### config.mk
export PLATFORM = asap7
export DESIGN_NAME = alu_operand_stage_flat
export DESIGN_NICKNAME = d
export VERILOG_FILES = /design/src/rtl/alu_operand_stage_if.sv /design/src/rtl/alu_operand_stage.sv /design/src/flat_wrapper.sv
export SDC_FILE = /design/constraint.sdc
export NUM_CORES = 1
export LEC_CHECK = 0
export ABC_AREA = 1
export BUFFER_PORTS_ARGS = -buffer_cell BUFx4_ASAP7_75t_R
export CAP_MARGIN = 20
export CORE_UTILIZATION = 45
export CORNER = TC
export DETAILED_ROUTE_END_ITERATION = 16
export PLACE_DENSITY = 0.71
export SYNTH_ARGS = -nofsm -noshare
export SYNTH_HDL_FRONTEND = slang
export SYNTH_SLANG_ARGS = --single-unit
### constraint.sdc
# times in ps, capacitances in fF
create_clock -name clk -period 590 [get_ports clk]
set_input_delay 88.5 -clock clk [delete_from_list [all_inputs] [get_ports clk]]
set_output_delay 88.5 -clock clk [all_outputs]
set_load 1 [all_outputs]
### src/rtl/alu_operand_stage_if.sv
// Operand-stage bus: decoded-instruction inputs, forwarding sources and registered ALU operands.
// The master drives the instruction/forwarding side; the slave is the operand stage.
interface alu_operand_stage_if #(
  parameter int XLEN   = 32,
  parameter int REG_AW = 5,
  parameter int CNT_W  = 16
);
  logic              in_valid;
  logic              stall;
  logic              flush;
  logic [REG_AW-1:0] rs1_addr;
  logic [REG_AW-1:0] rs2_addr;
  logic [XLEN-1:0]   rs1_data;
  logic [XLEN-1:0]   rs2_data;
  logic [XLEN-1:0]   pc_in;
  logic [XLEN-1:0]   imm_in;
  logic [1:0]        asel;
  logic              bsel;
  logic [REG_AW-1:0] mem_rd;
  logic [REG_AW-1:0] wb_rd;
  logic              mem_wen;
  logic              wb_wen;
  logic [XLEN-1:0]   mem_data;
  logic [XLEN-1:0]   wb_data;
  logic              out_valid;
  logic [XLEN-1:0]   alu_in1;
  logic [XLEN-1:0]   alu_in2;
  logic [XLEN-1:0]   store_data;
  logic [CNT_W-1:0]  fwd_count;

  modport master (
    output in_valid, stall, flush, rs1_addr, rs2_addr, rs1_data, rs2_data,
           pc_in, imm_in, asel, bsel, mem_rd, wb_rd, mem_wen, wb_wen,
           mem_data, wb_data,
    input  out_valid, alu_in1, alu_in2, store_data, fwd_count
  );

  modport slave (
    input  in_valid, stall, flush, rs1_addr, rs2_addr, rs1_data, rs2_data,
           pc_in, imm_in, asel, bsel, mem_rd, wb_rd, mem_wen, wb_wen,
           mem_data, wb_data,
    output out_valid, alu_in1, alu_in2, store_data, fwd_count
  );
endinterface

### src/rtl/alu_operand_stage.sv
// EX-stage operand select: forwards rs1/rs2 from MEM/WB, muxes A/B, registers them with
// stall/flush control, and keeps a saturating count of consumed forwards.
module alu_operand_stage #(
  parameter int XLEN   = 32,
  parameter int REG_AW = 5,
  parameter int CNT_W  = 16
) (
  input logic               clk,
  input logic               rst,
  alu_operand_stage_if.slave bus
);

  function automatic logic [CNT_W-1:0] sat_add(input logic [CNT_W-1:0] cnt,
                                               input logic [1:0]       inc);
    logic [CNT_W:0] sum;
    sum = {1'b0, cnt} + (CNT_W+1)'(inc);
    if (sum[CNT_W]) return '1;
    return sum[CNT_W-1:0];
  endfunction

  logic             rs1_mem_hit, rs1_wb_hit, rs2_mem_hit, rs2_wb_hit;
  logic             rs1_hit, rs2_hit;
  logic [XLEN-1:0]  fwd_rs1, fwd_rs2;
  logic [XLEN-1:0]  op_a, op_b;
  logic [1:0]       fwd_inc;

  logic             out_valid_q, out_valid_d;
  logic [XLEN-1:0]  alu_in1_q, alu_in1_d;
  logic [XLEN-1:0]  alu_in2_q, alu_in2_d;
  logic [XLEN-1:0]  store_data_q, store_data_d;
  logic [CNT_W-1:0] fwd_count_q, fwd_count_d;

  // Forward resolution: MEM beats WB, x0 always reads the register file.
  always_comb begin
    rs1_mem_hit = bus.mem_wen && (bus.mem_rd == bus.rs1_addr) && (bus.rs1_addr != '0);
    rs1_wb_hit  = bus.wb_wen  && (bus.wb_rd  == bus.rs1_addr) && (bus.rs1_addr != '0);
    rs2_mem_hit = bus.mem_wen && (bus.mem_rd == bus.rs2_addr) && (bus.rs2_addr != '0);
    rs2_wb_hit  = bus.wb_wen  && (bus.wb_rd  == bus.rs2_addr) && (bus.rs2_addr != '0);
    rs1_hit     = rs1_mem_hit || rs1_wb_hit;
    rs2_hit     = rs2_mem_hit || rs2_wb_hit;
    fwd_rs1     = rs1_mem_hit ? bus.mem_data : (rs1_wb_hit ? bus.wb_data : bus.rs1_data);
    fwd_rs2     = rs2_mem_hit ? bus.mem_data : (rs2_wb_hit ? bus.wb_data : bus.rs2_data);
  end

  always_comb begin
    case (bus.asel)
      2'd0:    op_a = fwd_rs1;
      2'd1:    op_a = bus.pc_in;
      default: op_a = '0;
    endcase
    op_b = bus.bsel ? bus.imm_in : fwd_rs2;
    // A forwarded rs2 is always consumed, by the ALU or by the store path.
    fwd_inc = {1'b0, rs1_hit && (bus.asel == 2'd0)} + {1'b0, rs2_hit};
  end

  always_comb begin
    out_valid_d  = out_valid_q;
    alu_in1_d    = alu_in1_q;
    alu_in2_d    = alu_in2_q;
    store_data_d = store_data_q;
    fwd_count_d  = fwd_count_q;
    if (bus.flush) begin
      out_valid_d  = 1'b0;
      alu_in1_d    = '0;
      alu_in2_d    = '0;
      store_data_d = '0;
    end else if (!bus.stall) begin
      if (bus.in_valid) begin
        out_valid_d  = 1'b1;
        alu_in1_d    = op_a;
        alu_in2_d    = op_b;
        store_data_d = fwd_rs2;
        fwd_count_d  = sat_add(fwd_count_q, fwd_inc);
      end else begin
        out_valid_d  = 1'b0;
        alu_in1_d    = '0;
        alu_in2_d    = '0;
        store_data_d = '0;
      end
    end
  end

  // Stage boundary: registered operands to the ALU.
  always_ff @(posedge clk) begin
    if (rst) begin
      out_valid_q  <= 1'b0;
      alu_in1_q    <= '0;
      alu_in2_q    <= '0;
      store_data_q <= '0;
      fwd_count_q  <= '0;
    end else begin
      out_valid_q  <= out_valid_d;
      alu_in1_q    <= alu_in1_d;
      alu_in2_q    <= alu_in2_d;
      store_data_q <= store_data_d;
      fwd_count_q  <= fwd_count_d;
    end
  end

  assign bus.out_valid  = out_valid_q;
  assign bus.alu_in1    = alu_in1_q;
  assign bus.alu_in2    = alu_in2_q;
  assign bus.store_data = store_data_q;
  assign bus.fwd_count  = fwd_count_q;

endmodule

### src/flat_wrapper.sv
// flat-port wrapper written by rule: the top's interface ports become plain ports
module alu_operand_stage_flat 
#(
  parameter int XLEN   = 32,
  parameter int REG_AW = 5,
  parameter int CNT_W  = 16
)
  (clk, rst, bus_in_valid, bus_stall, bus_flush, bus_rs1_addr, bus_rs2_addr, bus_rs1_data, bus_rs2_data, bus_pc_in, bus_imm_in, bus_asel, bus_bsel, bus_mem_rd, bus_wb_rd, bus_mem_wen, bus_wb_wen, bus_mem_data, bus_wb_data, bus_out_valid, bus_alu_in1, bus_alu_in2, bus_store_data, bus_fwd_count);
  alu_operand_stage_if #(.XLEN(XLEN), .REG_AW(REG_AW), .CNT_W(CNT_W)) bus_i ();
  input logic clk;
  input logic rst;
  input wire logic [$bits(bus_i.in_valid)-1:0] bus_in_valid;
  input wire logic [$bits(bus_i.stall)-1:0] bus_stall;
  input wire logic [$bits(bus_i.flush)-1:0] bus_flush;
  input wire logic [$bits(bus_i.rs1_addr)-1:0] bus_rs1_addr;
  input wire logic [$bits(bus_i.rs2_addr)-1:0] bus_rs2_addr;
  input wire logic [$bits(bus_i.rs1_data)-1:0] bus_rs1_data;
  input wire logic [$bits(bus_i.rs2_data)-1:0] bus_rs2_data;
  input wire logic [$bits(bus_i.pc_in)-1:0] bus_pc_in;
  input wire logic [$bits(bus_i.imm_in)-1:0] bus_imm_in;
  input wire logic [$bits(bus_i.asel)-1:0] bus_asel;
  input wire logic [$bits(bus_i.bsel)-1:0] bus_bsel;
  input wire logic [$bits(bus_i.mem_rd)-1:0] bus_mem_rd;
  input wire logic [$bits(bus_i.wb_rd)-1:0] bus_wb_rd;
  input wire logic [$bits(bus_i.mem_wen)-1:0] bus_mem_wen;
  input wire logic [$bits(bus_i.wb_wen)-1:0] bus_wb_wen;
  input wire logic [$bits(bus_i.mem_data)-1:0] bus_mem_data;
  input wire logic [$bits(bus_i.wb_data)-1:0] bus_wb_data;
  output wire logic [$bits(bus_i.out_valid)-1:0] bus_out_valid;
  output wire logic [$bits(bus_i.alu_in1)-1:0] bus_alu_in1;
  output wire logic [$bits(bus_i.alu_in2)-1:0] bus_alu_in2;
  output wire logic [$bits(bus_i.store_data)-1:0] bus_store_data;
  output wire logic [$bits(bus_i.fwd_count)-1:0] bus_fwd_count;
  assign bus_i.in_valid = bus_in_valid;
  assign bus_i.stall = bus_stall;
  assign bus_i.flush = bus_flush;
  assign bus_i.rs1_addr = bus_rs1_addr;
  assign bus_i.rs2_addr = bus_rs2_addr;
  assign bus_i.rs1_data = bus_rs1_data;
  assign bus_i.rs2_data = bus_rs2_data;
  assign bus_i.pc_in = bus_pc_in;
  assign bus_i.imm_in = bus_imm_in;
  assign bus_i.asel = bus_asel;
  assign bus_i.bsel = bus_bsel;
  assign bus_i.mem_rd = bus_mem_rd;
  assign bus_i.wb_rd = bus_wb_rd;
  assign bus_i.mem_wen = bus_mem_wen;
  assign bus_i.wb_wen = bus_wb_wen;
  assign bus_i.mem_data = bus_mem_data;
  assign bus_i.wb_data = bus_wb_data;
  assign bus_out_valid = bus_i.out_valid;
  assign bus_alu_in1 = bus_i.alu_in1;
  assign bus_alu_in2 = bus_i.alu_in2;
  assign bus_store_data = bus_i.store_data;
  assign bus_fwd_count = bus_i.fwd_count;
  alu_operand_stage #(.XLEN(XLEN), .REG_AW(REG_AW), .CNT_W(CNT_W)) u_core (.clk(clk), .rst(rst), .bus(bus_i));
endmodule
==> results of run 1 <==
[cells in the mapped netlist (9+ instances only)]
library cell	number	area, µm²
XOR2x2	21	3.37
OR3x1	36	3.15
BUFx2	52	3.79
OAI21x1	166	19.4
OA21x2	34	3.47
AOI21x1	211	24.6
AND2x2	36	3.15
NAND2x1	183	16.0
INVx1	254	11.1
NOR2x1	29	2.54
BUFx3	28	2.45
AND3x1	9	0.787
NAND3x1	36	5.77
DFFHQNx1	113	33.0
[routing by layer]
metal,GRT usage,share of wire,up-vias
M1,-,-,4469
M5,0.0594,0.073,0
M6,0,0,0
M3,0.243,0.46,695
M2,0.250,0.35,5891
M4,0.0564,0.12,200
M7,0,0,-
[critical path, stage by stage]
cell	delay [ps]
BUFx4	23
INVx1	19
OAI21x1	15
NOR2x1	18
NAND2x2	16
NOR3x2	13
OA21x2	27
FAx1	37
OR3x1	40
NOR2x1	27
INVx1	20
OR3x1	40
NOR2x1	29
NAND3x1	29
AOI21x1	17
[area by class of cell]
| class | count | area [µm²] | share of cell area |
|---|---|---|---|
| Inverter | 259 | 11.4 | 0.0651 |
| Clock buffer | 19 | 3.88 | 0.0222 |
| Sequential cell | 113 | 33.0 | 0.188 |
| Clock inverter | 13 | 1.44 | 0.00825 |
| Tap cell | 128 | 3.73 | 0.0213 |
| Multi-Input combinational cell | 789 | 86.1 | 0.492 |
| Timing Repair Buffer | 348 | 35.5 | 0.203 |
[worst max path at each step]
stage	start	depth (start not counted)	end	slack [ps]
final	bus_mem_rd[4]	15	u_core.bus.fwd_count[7]	192
after global routing	bus_mem_rd[4]	15	u_core.bus.fwd_count[9]	181
after CTS	bus_mem_rd[4]	15	u_core.bus.fwd_count[7]	190
after detailed placement	bus_mem_rd[4]	15	u_core.bus.fwd_count[7]	103
after global placement	bus_mem_rd[4]	15	u_core.bus.fwd_count[7]	104
after floorplan	bus_mem_rd[4]	16	u_core.bus.fwd_count[10]	110
[metrics by stage]
step / total power (W) / utilization / cells / hold WS [ps]
global route: 0.000693 / 0.581 / 1669 / 31.5
global placement: 0.000415 / 0.563 / 1637 / 57.5
CTS: 0.000678 / 0.581 / 1669 / 35.6
floorplan: 0.000354 / - / 1247 / 55.3
finish: 0.000674 / 0.581 / 1669 / 36.5
detailed placement: 0.000416 / 0.563 / 1637 / 57.9
[logic make-up after synthesis]
kind of cell	Yosys count	share of synthesized area
simple gates	346	0.246
fa+ha+maj	1	0.00149
flops	113	0.240
buf+inv	345	0.134
compound gates	417	0.349
xor+xnor	25	0.0292
[sequential cells by signal (all words and copies together) (netlist names)]
name                   flops
u_core.bus.alu_in1        32
u_core.bus.alu_in2        32
u_core.bus.store_data     32
u_core.bus.fwd_count      16
u_core.bus.out_valid       1
[power by group]
group | internal (W) | leakage (nW) | switching (W) | total, W
clock | 0.000149 | 7.31 | 0.000117 | 0.000266
combinational | 0.0000753 | 133 | 0.0000987 | 0.000174
sequential | 0.000233 | 24.8 | 0.00000103 | 0.000234
==> flow_summary_export.csv, run 1 <==
group,metric,value,unit
timing,final-hold-violation-count,0,
clock_tree,cts-root-buf,"BUFx4",
critical_path,crit_fanout,6,
place,place.gp.congestion,0.577,
drt,initialDrtViolationCount,129,
global_route,grt_pass1_vias,10979,
drt,firstDrtPassIters,6,
timing,min_period_over_period,0.674,
clock_tree,clk_latency,85,ps
critical_path,worstPathArrival,463,ps
drt,vias,11255,
synth,syn-num-nets,1470,
clock_tree,cts_buffers,17,
synth,synth-async-reset-ratio,0,
critical_path,r2r-start,"u_core.bus.fwd_count[0]",
min_path,worstHoldStart,"rst",
place,hpwlAfterDp,2960,µm
outcome,status,"completed",
layout,final_design_area_no_fill,175,µm²
floorplanning,pin_count,335,
critical_path,required,655,ps
timing,finalCriticalPeriod,398,ps
synth,synth_cells,1247,
drt,drt-m2-wl,1330,µm
global_route,grt_use_total,0.124,
floorplanning,die_x,19.5,µm
power_and_ir_drop,ir_drop,1.60,mV
clock_tree,cts_tree,"done",
timing,tns,0,ps
drt,wl,3860,µm
layout,final_cell_mix,"335 x BUFx4, 254 x INVx1, 211 x AOI21x1",
drt,wl_m4,458,µm
synth,synth_seq_area_share,0.240,
global_route,grt_pass1_wl,5870,µm
clock_tree,postCtsSetupBuffers,0,
clock_tree,clockBufferDepth,2,
drt,drcViolationCount,0,
layout,antenna_cells,0,
timing,fmax,2510,MHz
timing,fin_skew,6.19,ps
min_path,hold_depth,2,
global_route,grt_max_degree,98,
timing,rsz0062_at_grt,"false",
power_and_ir_drop,leakage,165,nW
floorplanning,num_rows,64,
critical_path,worst-setup-path-type,"in -> reg",
layout,nFillCells,1745,
critical_path,end_kind,"flip-flop",
place,postPlaceCellArea,170,µm²
timing,setup_viol,0,
drt,wl_m3,1790,µm
critical_path,r2r_slack,249,ps
floorplanning,core_area,301,µm²
synth,synth-main-ff-cell,"DFFHQNx1",
min_path,min_path_type,"in -> reg",
clock_tree,cts.clk_slew.worst_paths,19,ps
timing,fin_ws,192,ps
place,place_ws,103,ps
timing,max_slew_margin,0.196,
layout,mostFrequentLayoutCell,"BUFx4",
layout,drive_gt1_frac,0.321,
synth,yosys_warnings,1,
synth,synth_cell_types,29,
floorplanning,die_area,379,µm²
layout,area_growth,27.3,%
clock_tree,ctsHoldBuffers,0,
clock_tree,clkSinkCount,113,
floorplanning,start_util,0.456,
power_and_ir_drop,power_density,3850,nW/µm²
drt,ant_nets,0,
clock_tree,cts_resized,0,
place,numPortBuffers,334,
min_path,whs_endpoint,"u_core.bus.fwd_count[14]",
critical_path,reg2reg_to,"u_core.bus.fwd_count[7]",
drt,wl_per_cell,2.32,µm
synth,ys_ff_latch,113,
critical_path,worstSetupStartpointType,"primary input",
timing,tightestPinTransition,257,ps
synth,syn_area_per_cell,0.110,µm²
global_route,grt_overflow,0,
drt,vias_per_cell,6.74,
critical_path,r2r_cells,9,
layout,nets,1751,
timing,final_max_slew_viol_count,0,
clock_tree,h-tree-depth,4,
floorplanning,die_h,19.5,µm
flow_run,drv_cap,0,
synth,synth_area,137,µm²
Note: power is estimated with default switching activity, not from simulation.
==> run 2, diff against run 1 <==
--- a/config.mk
+++ b/config.mk
@@ -11,7 +11,7 @@
 export CORE_UTILIZATION = 45
 export CORNER = TC
 export DETAILED_ROUTE_END_ITERATION = 16
-export PLACE_DENSITY = 0.71
+export PLACE_DENSITY = 0.74
 export SYNTH_ARGS = -nofsm -noshare
 export SYNTH_HDL_FRONTEND = slang
 export SYNTH_SLANG_ARGS = --single-unit
==> constraint.sdc (replaced) <==
# times in ps, capacitances in fF
create_clock -name clk -period 360 [get_ports clk]
set_input_delay 54 -clock clk [delete_from_list [all_inputs] [get_ports clk]]
set_output_delay 54 -clock clk [all_outputs]
set_load 1 [all_outputs]
==> run 2 against run 1 <==
Compared with the run above:
- the flow now finishes with violations (max-slew violations)
- sequential power up 64%
- critical endpoint is now u_core.bus.fwd_count[11]
- register-to-register slack worse by 200 ps
- die area unchanged
- hold slack worse by 20 ps
==> flow_summary_export.csv, run 2 (synthesis gave the netlist of run 1 again) <==
group,metric,value,unit
place,hpwlAfterDp,3110,µm
floorplanning,start_util,0.456,
place,numPortBuffers,334,
drt,vias,11636,
place,place.gp.congestion,0.591,
critical_path,r2r_slack,45,ps
critical_path,slowest_stage,"NAND3x1",
timing,whs,16.3,ps
critical_path,required,430,ps
floorplanning,core_area,301,µm²
floorplanning,die_area,379,µm²
critical_path,worstPathArrival,403,ps
floorplanning,num_rows,64,
critical_path,cp_cell_sequence,"BUFx4 > XOR2x2 > NOR2x1 > NAND2x2 > NOR3x2 > OA21x2 > FAx1 > OR3x1 > NOR2x2 > INVx2 > OR3x1 > NOR2x1 > NAND3x1 > AOI21x1",
timing,final_max_slew_viol_count,36,
clock_tree,clockBufferDepth,2,
critical_path,crit_start,"bus_rs1_addr[0]",
clock_tree,clkSinkCount,113,
layout,area_growth,30.4,%
timing,fin_skew,4.90,ps
clock_tree,h-tree-depth,4,
layout,final_design_area_no_fill,179,µm²
drt,drt-m2-wl,1340,µm
global_route,grt_pass1_wl,6050,µm
layout,nFillCells,1727,
drt,initialDrtViolationCount,142,
drt,wl_per_cell,2.32,µm
timing,max_slew_margin,-0.166,
clock_tree,cts_buffers,17,
critical_path,worst-setup-path-type,"in -> reg",
critical_path,worstSetupStartpointType,"primary input",
clock_tree,clk_latency,84,ps
drt,ant_nets,0,
layout,final_cell_mix,"335 x BUFx4, 252 x INVx1, 211 x AOI21x1",
critical_path,end_kind,"flip-flop",
timing,fmax,3010,MHz
global_route,grt_overflow,0,
power_and_ir_drop,ir_drop,3.17,mV
critical_path,crit_fanout,4,
timing,setup_viol,0,
power_and_ir_drop,leakage,172,nW
critical_path,r2r-start,"u_core.bus.fwd_count[0]",
global_route,grt_pass1_vias,11106,
floorplanning,die_x,19.5,µm
drt,wl_m4,442,µm
power_and_ir_drop,power_density,6330,nW/µm²
drt,vias_per_cell,6.84,
place,postPlaceCellArea,173,µm²
timing,tns,0,ps
timing,min_period_over_period,0.923,
clock_tree,postCtsSetupBuffers,0,
min_path,worstHoldStart,"bus_imm_in[1]",
timing,rsz0062_at_grt,"false",
layout,drive_gt1_frac,0.340,
layout,nets,1784,
layout,mostFrequentLayoutCell,"BUFx4",
layout,final_util,0.594,
drt,firstDrtPassIters,3,
floorplanning,pin_count,335,
floorplanning,die_h,19.5,µm
drt,wl_m3,1920,µm
clock_tree,cts_tree,"done",
clock_tree,cts.clk_slew.worst_paths,16,ps
outcome,violations,"max-slew violations",
outcome,status,"finished, violations left",
power_and_ir_drop,power.total,0.00113,W
critical_path,max_stage_delay,41,ps
timing,final-hold-violation-count,0,
global_route,grt_max_degree,98,
clock_tree,cts-root-buf,"BUFx4",
min_path,min_path_type,"in -> reg",
global_route,grt_use_total,0.128,
timing,finalCriticalPeriod,332,ps
layout,antenna_cells,0,
drt,wl,3960,µm
timing,tightestPinTransition,373,ps
flow_run,drv_cap,0,
drt,drcViolationCount,0,
run 2: timing repair:
action,4_1_cts,5_1_grt
setup endpoints to repair,0,0
resized for setup,0,0
hold buffers,0,1
hold endpoints to repair,0,1
run 2: stage by stage:
stage	std cells	worst slack (ps)
CTS	1701	32.4
global placement	1669	-50.8
detailed placement	1669	-53.2
finish	1702	27.6
global route	1702	23.5
floorplan	1247	-62.9
run 2: critical path, delay by kind of cell:
family / cells / cell delay (ps)
AOI/OAI and AO/OA: 2 / 47
buffers and inverters: 2 / 36
adders and majority gates: 1 / 37
xor gates and xnor gates: 1 / 35
and+or+nand+nor: 8 / 190
run 2: worst paths after layout:
kind                              endpoint  cells after the start
hold / removal       u_core.bus.alu_in2[1]                      4
hold reg to reg   u_core.bus.fwd_count[15]                      1
setup reg to reg  u_core.bus.fwd_count[11]                      9
setup / recovery  u_core.bus.fwd_count[11]                     14
run 2: layout make-up:
class	instances	area, µm²	share of cell area
timing repair buffer	381	39.0	0.218
sequential	113	33.0	0.184
clock buffer	20	4.21	0.0235
inverter	259	11.4	0.0639
clock inverter	12	1.37	0.00765
tap	128	3.73	0.0208
multi-input combinational	789	86.4	0.482
run 2: routing by layer:
| layer | up-vias | global-route usage | share of wire |
|---|---|---|---|
| M1 | 4534 | - | - |
| M6 | 0 | 0 | 0 |
| M7 | - | 0 | 0 |
| M5 | 0 | 0.0532 | 0.065 |
| M3 | 757 | 0.259 | 0.48 |
| M4 | 202 | 0.0535 | 0.11 |
| M2 | 6143 | 0.259 | 0.34 |
run 2: where the power goes:
| part | switching [W] | internal, W | leakage (nW) |
|---|---|---|---|
| sequential | 0.00000170 | 0.000382 | 24.8 |
| combinational | 0.000165 | 0.000131 | 140 |
| clock | 0.000192 | 0.000263 | 7.76 |
| total | 0.000359 | 0.000776 | 172 |
==> run 3, diff against run 2 <==
--- a/config.mk
+++ b/config.mk
@@ -8,9 +8,11 @@
 export ABC_AREA = 1
 export BUFFER_PORTS_ARGS = -buffer_cell BUFx4_ASAP7_75t_R
 export CAP_MARGIN = 20
+export CORE_MARGIN = 0.5
 export CORE_UTILIZATION = 45
 export CORNER = TC
 export DETAILED_ROUTE_END_ITERATION = 16
+export MAX_ROUTING_LAYER = M5
 export PLACE_DENSITY = 0.74
 export SYNTH_ARGS = -nofsm -noshare
 export SYNTH_HDL_FRONTEND = slang
==> run 3 against run 2 <==
Compared with the run above:
- largest power group unchanged
- register-to-register slack worse by 6 ps
- via count down 1.2%
- first-iteration DRC count up 44%
- global-route usage increased by 4.8 points
- maximum frequency decreased by 1.2%
- clock skew rose by 1.5 ps
- core utilization hardly changed
- die area fell by 10%
- cell count is the same
- the run now ends clean
==> flow_summary_export.csv, run 3 (synthesis gave the netlist of run 1 again) <==
group,metric,value,unit
outcome,status,"completed",
timing,min_period_over_period,0.935,
timing,max_slew_margin,0.261,
place,dp_cells,1669,
layout,drive_gt1_frac,0.340,
critical_path,cp_cell_sequence,"BUFx4 > XNOR2x2 > AND2x2 > NAND2x2 > NOR2x1 > OA21x2 > FAx1 > OR3x1 > NOR2x2 > INVx2 > OR3x1 > NOR2x1 > NAND3x1 > AOI21x1",
clock_tree,cts_buffers,17,
layout,final_cell_mix,"335 x BUFx4, 252 x INVx1, 211 x AOI21x1",
critical_path,worstSetupStartpointType,"primary input",
clock_tree,clk_latency,85,ps
timing,final_max_slew_viol_count,0,
timing,final-hold-violation-count,0,
drt,drt-m2-wl,1300,µm
drt,initialDrtViolationCount,205,
timing,fin_ws,23.4,ps
layout,antenna_cells,0,
floorplanning,pin_count,335,
global_route,grt_overflow,0,
clock_tree,h-tree-depth,4,
critical_path,slowest_stage,"OR3x1",
place,numPortBuffers,334,
critical_path,worstPathArrival,401,ps
critical_path,required,425,ps
power_and_ir_drop,p_int,0.000755,W
floorplanning,die_area,341,µm²
layout,fin_cells,1702,
power_and_ir_drop,power_density,6250,nW/µm²
floorplanning,die_x,18.5,µm
global_route,grt_pass1_wl,5790,µm
drt,vias_per_cell,6.75,
power_and_ir_drop,p_comb_frac,0.264,
floorplanning,start_util,0.457,
layout,nets,1784,
layout,seq_area,33.0,µm²
global_route,grt_max_degree,98,
clock_tree,cts_resized,0,
clock_tree,clkSinkCount,113,
drt,firstDrtPassIters,4,
timing,fmax,2970,MHz
place,place.gp.congestion,0.648,
place,hpwlAfterDp,2900,µm
critical_path,max_stage_delay,47,ps
layout,mostFrequentLayoutCell,"BUFx4",
place,place_ws,-59.1,ps
power_and_ir_drop,ir_drop,2.59,mV
clock_tree,cts.clk_slew.worst_paths,16,ps
timing,rsz0062_at_grt,"false",
critical_path,worst-setup-path-type,"in -> reg",
drt,wl_per_cell,2.20,µm
clock_tree,cts-root-buf,"BUFx4",
power_and_ir_drop,power.clock.fraction,0.393,
timing,finalCriticalPeriod,337,ps
floorplanning,num_rows,64,
timing,tightestPinTransition,236,ps
layout,final_util,0.595,
clock_tree,cts_tree,"done",
drt,wl_m4,399,µm
drt,vias,11495,
timing,tns,0,ps
critical_path,crit_fanout,4,
power_and_ir_drop,switchingPower,0.000361,W
power_and_ir_drop,leakage,172,nW
timing,setup_viol,0,
drt,wl,3740,µm
power_and_ir_drop,p_seq_frac,0.343,
critical_path,crit_buf_inv,2,
layout,multi_input_area,86.4,µm²
drt,wl_m3,1810,µm
floorplanning,core_area,300,µm²
timing,fin_skew,6.44,ps
clock_tree,clockBufferDepth,2,
critical_path,cpLargestDelayFamily,"simple AND/OR/NAND/NOR gates",
critical_path,end_kind,"flip-flop",
drt,ant_nets,0,
global_route,grt_pass1_vias,11189,
drt,drcViolationCount,0,
min_path,min_path_type,"in -> reg",
flow_run,drv_cap,0,
layout,area_growth,30.0,%
critical_path,r2r_slack,39,ps
global_route,grt_use_total,0.176,
power_and_ir_drop,swShare,0.324,
layout,nFillCells,1732,
floorplanning,die_h,18.5,µm
[run 3: through the flow]
step / instance area, µm² / hold WS, ps / total power [W]
finish: 179 / 17.3 / 0.00112
global route: 179 / 12.9 / 0.00115
CTS: 179 / 0.976 / 0.00112
detailed placement: 173 / 57.5 / 0.000690
global placement: 173 / 57.6 / 0.000689
floorplan: 138 / 55.3 / 0.000582
[run 3: layer usage]
layer  vias to the layer above  track usage  share of wire
M1                        4534            -              -
M2                        6049        0.285           0.35
M3                         718        0.275           0.48
M4                         194       0.0471           0.11
M5                           0       0.0540          0.061
M6                           0            -              0
M7                           -            -              0
[run 3: power groups by stage]
stage	Combinational (W)	Clock, W	Sequential (W)
2_1_floorplan	0.000187	0	0.000395
6_report	0.000295	0.000439	0.000383
3_3_place_gp	0.000294	0	0.000396
4_1_cts	0.000295	0.000442	0.000384
5_1_grt	0.000307	0.000455	0.000383
3_5_place_dp	0.000295	0	0.000396
[run 3: worst paths after layout]
check,to,startpoint,cells past startpoint
max,u_core.bus.fwd_count[11],bus_rs1_addr[4],14
min reg2reg,u_core.bus.fwd_count[15],u_core.bus.fwd_count[15],1
min,u_core.bus.alu_in2[1],bus_imm_in[1],4
max reg2reg,u_core.bus.fwd_count[11],u_core.bus.fwd_count[0],9
[run 3: what timing repair did]
item | CTS | global route
setup buffers | 0 | 0
hold buffers | 0 | 1
hold endpoints to repair | 0 | 1
[run 3: layout make-up]
type	instances	share of cell area
multi-input cells	789	0.484
repair buffers	381	0.217
flip-flops and latches	113	0.184
inverters	259	0.0640
clock buffers	19	0.0217
well taps	128	0.0209
clock inverters	13	0.00808
[run 3: worst min-delay path, delay by kind of cell]
family,cells,cell delay (ps)
compound gates,3,39
buf+inv,1,22
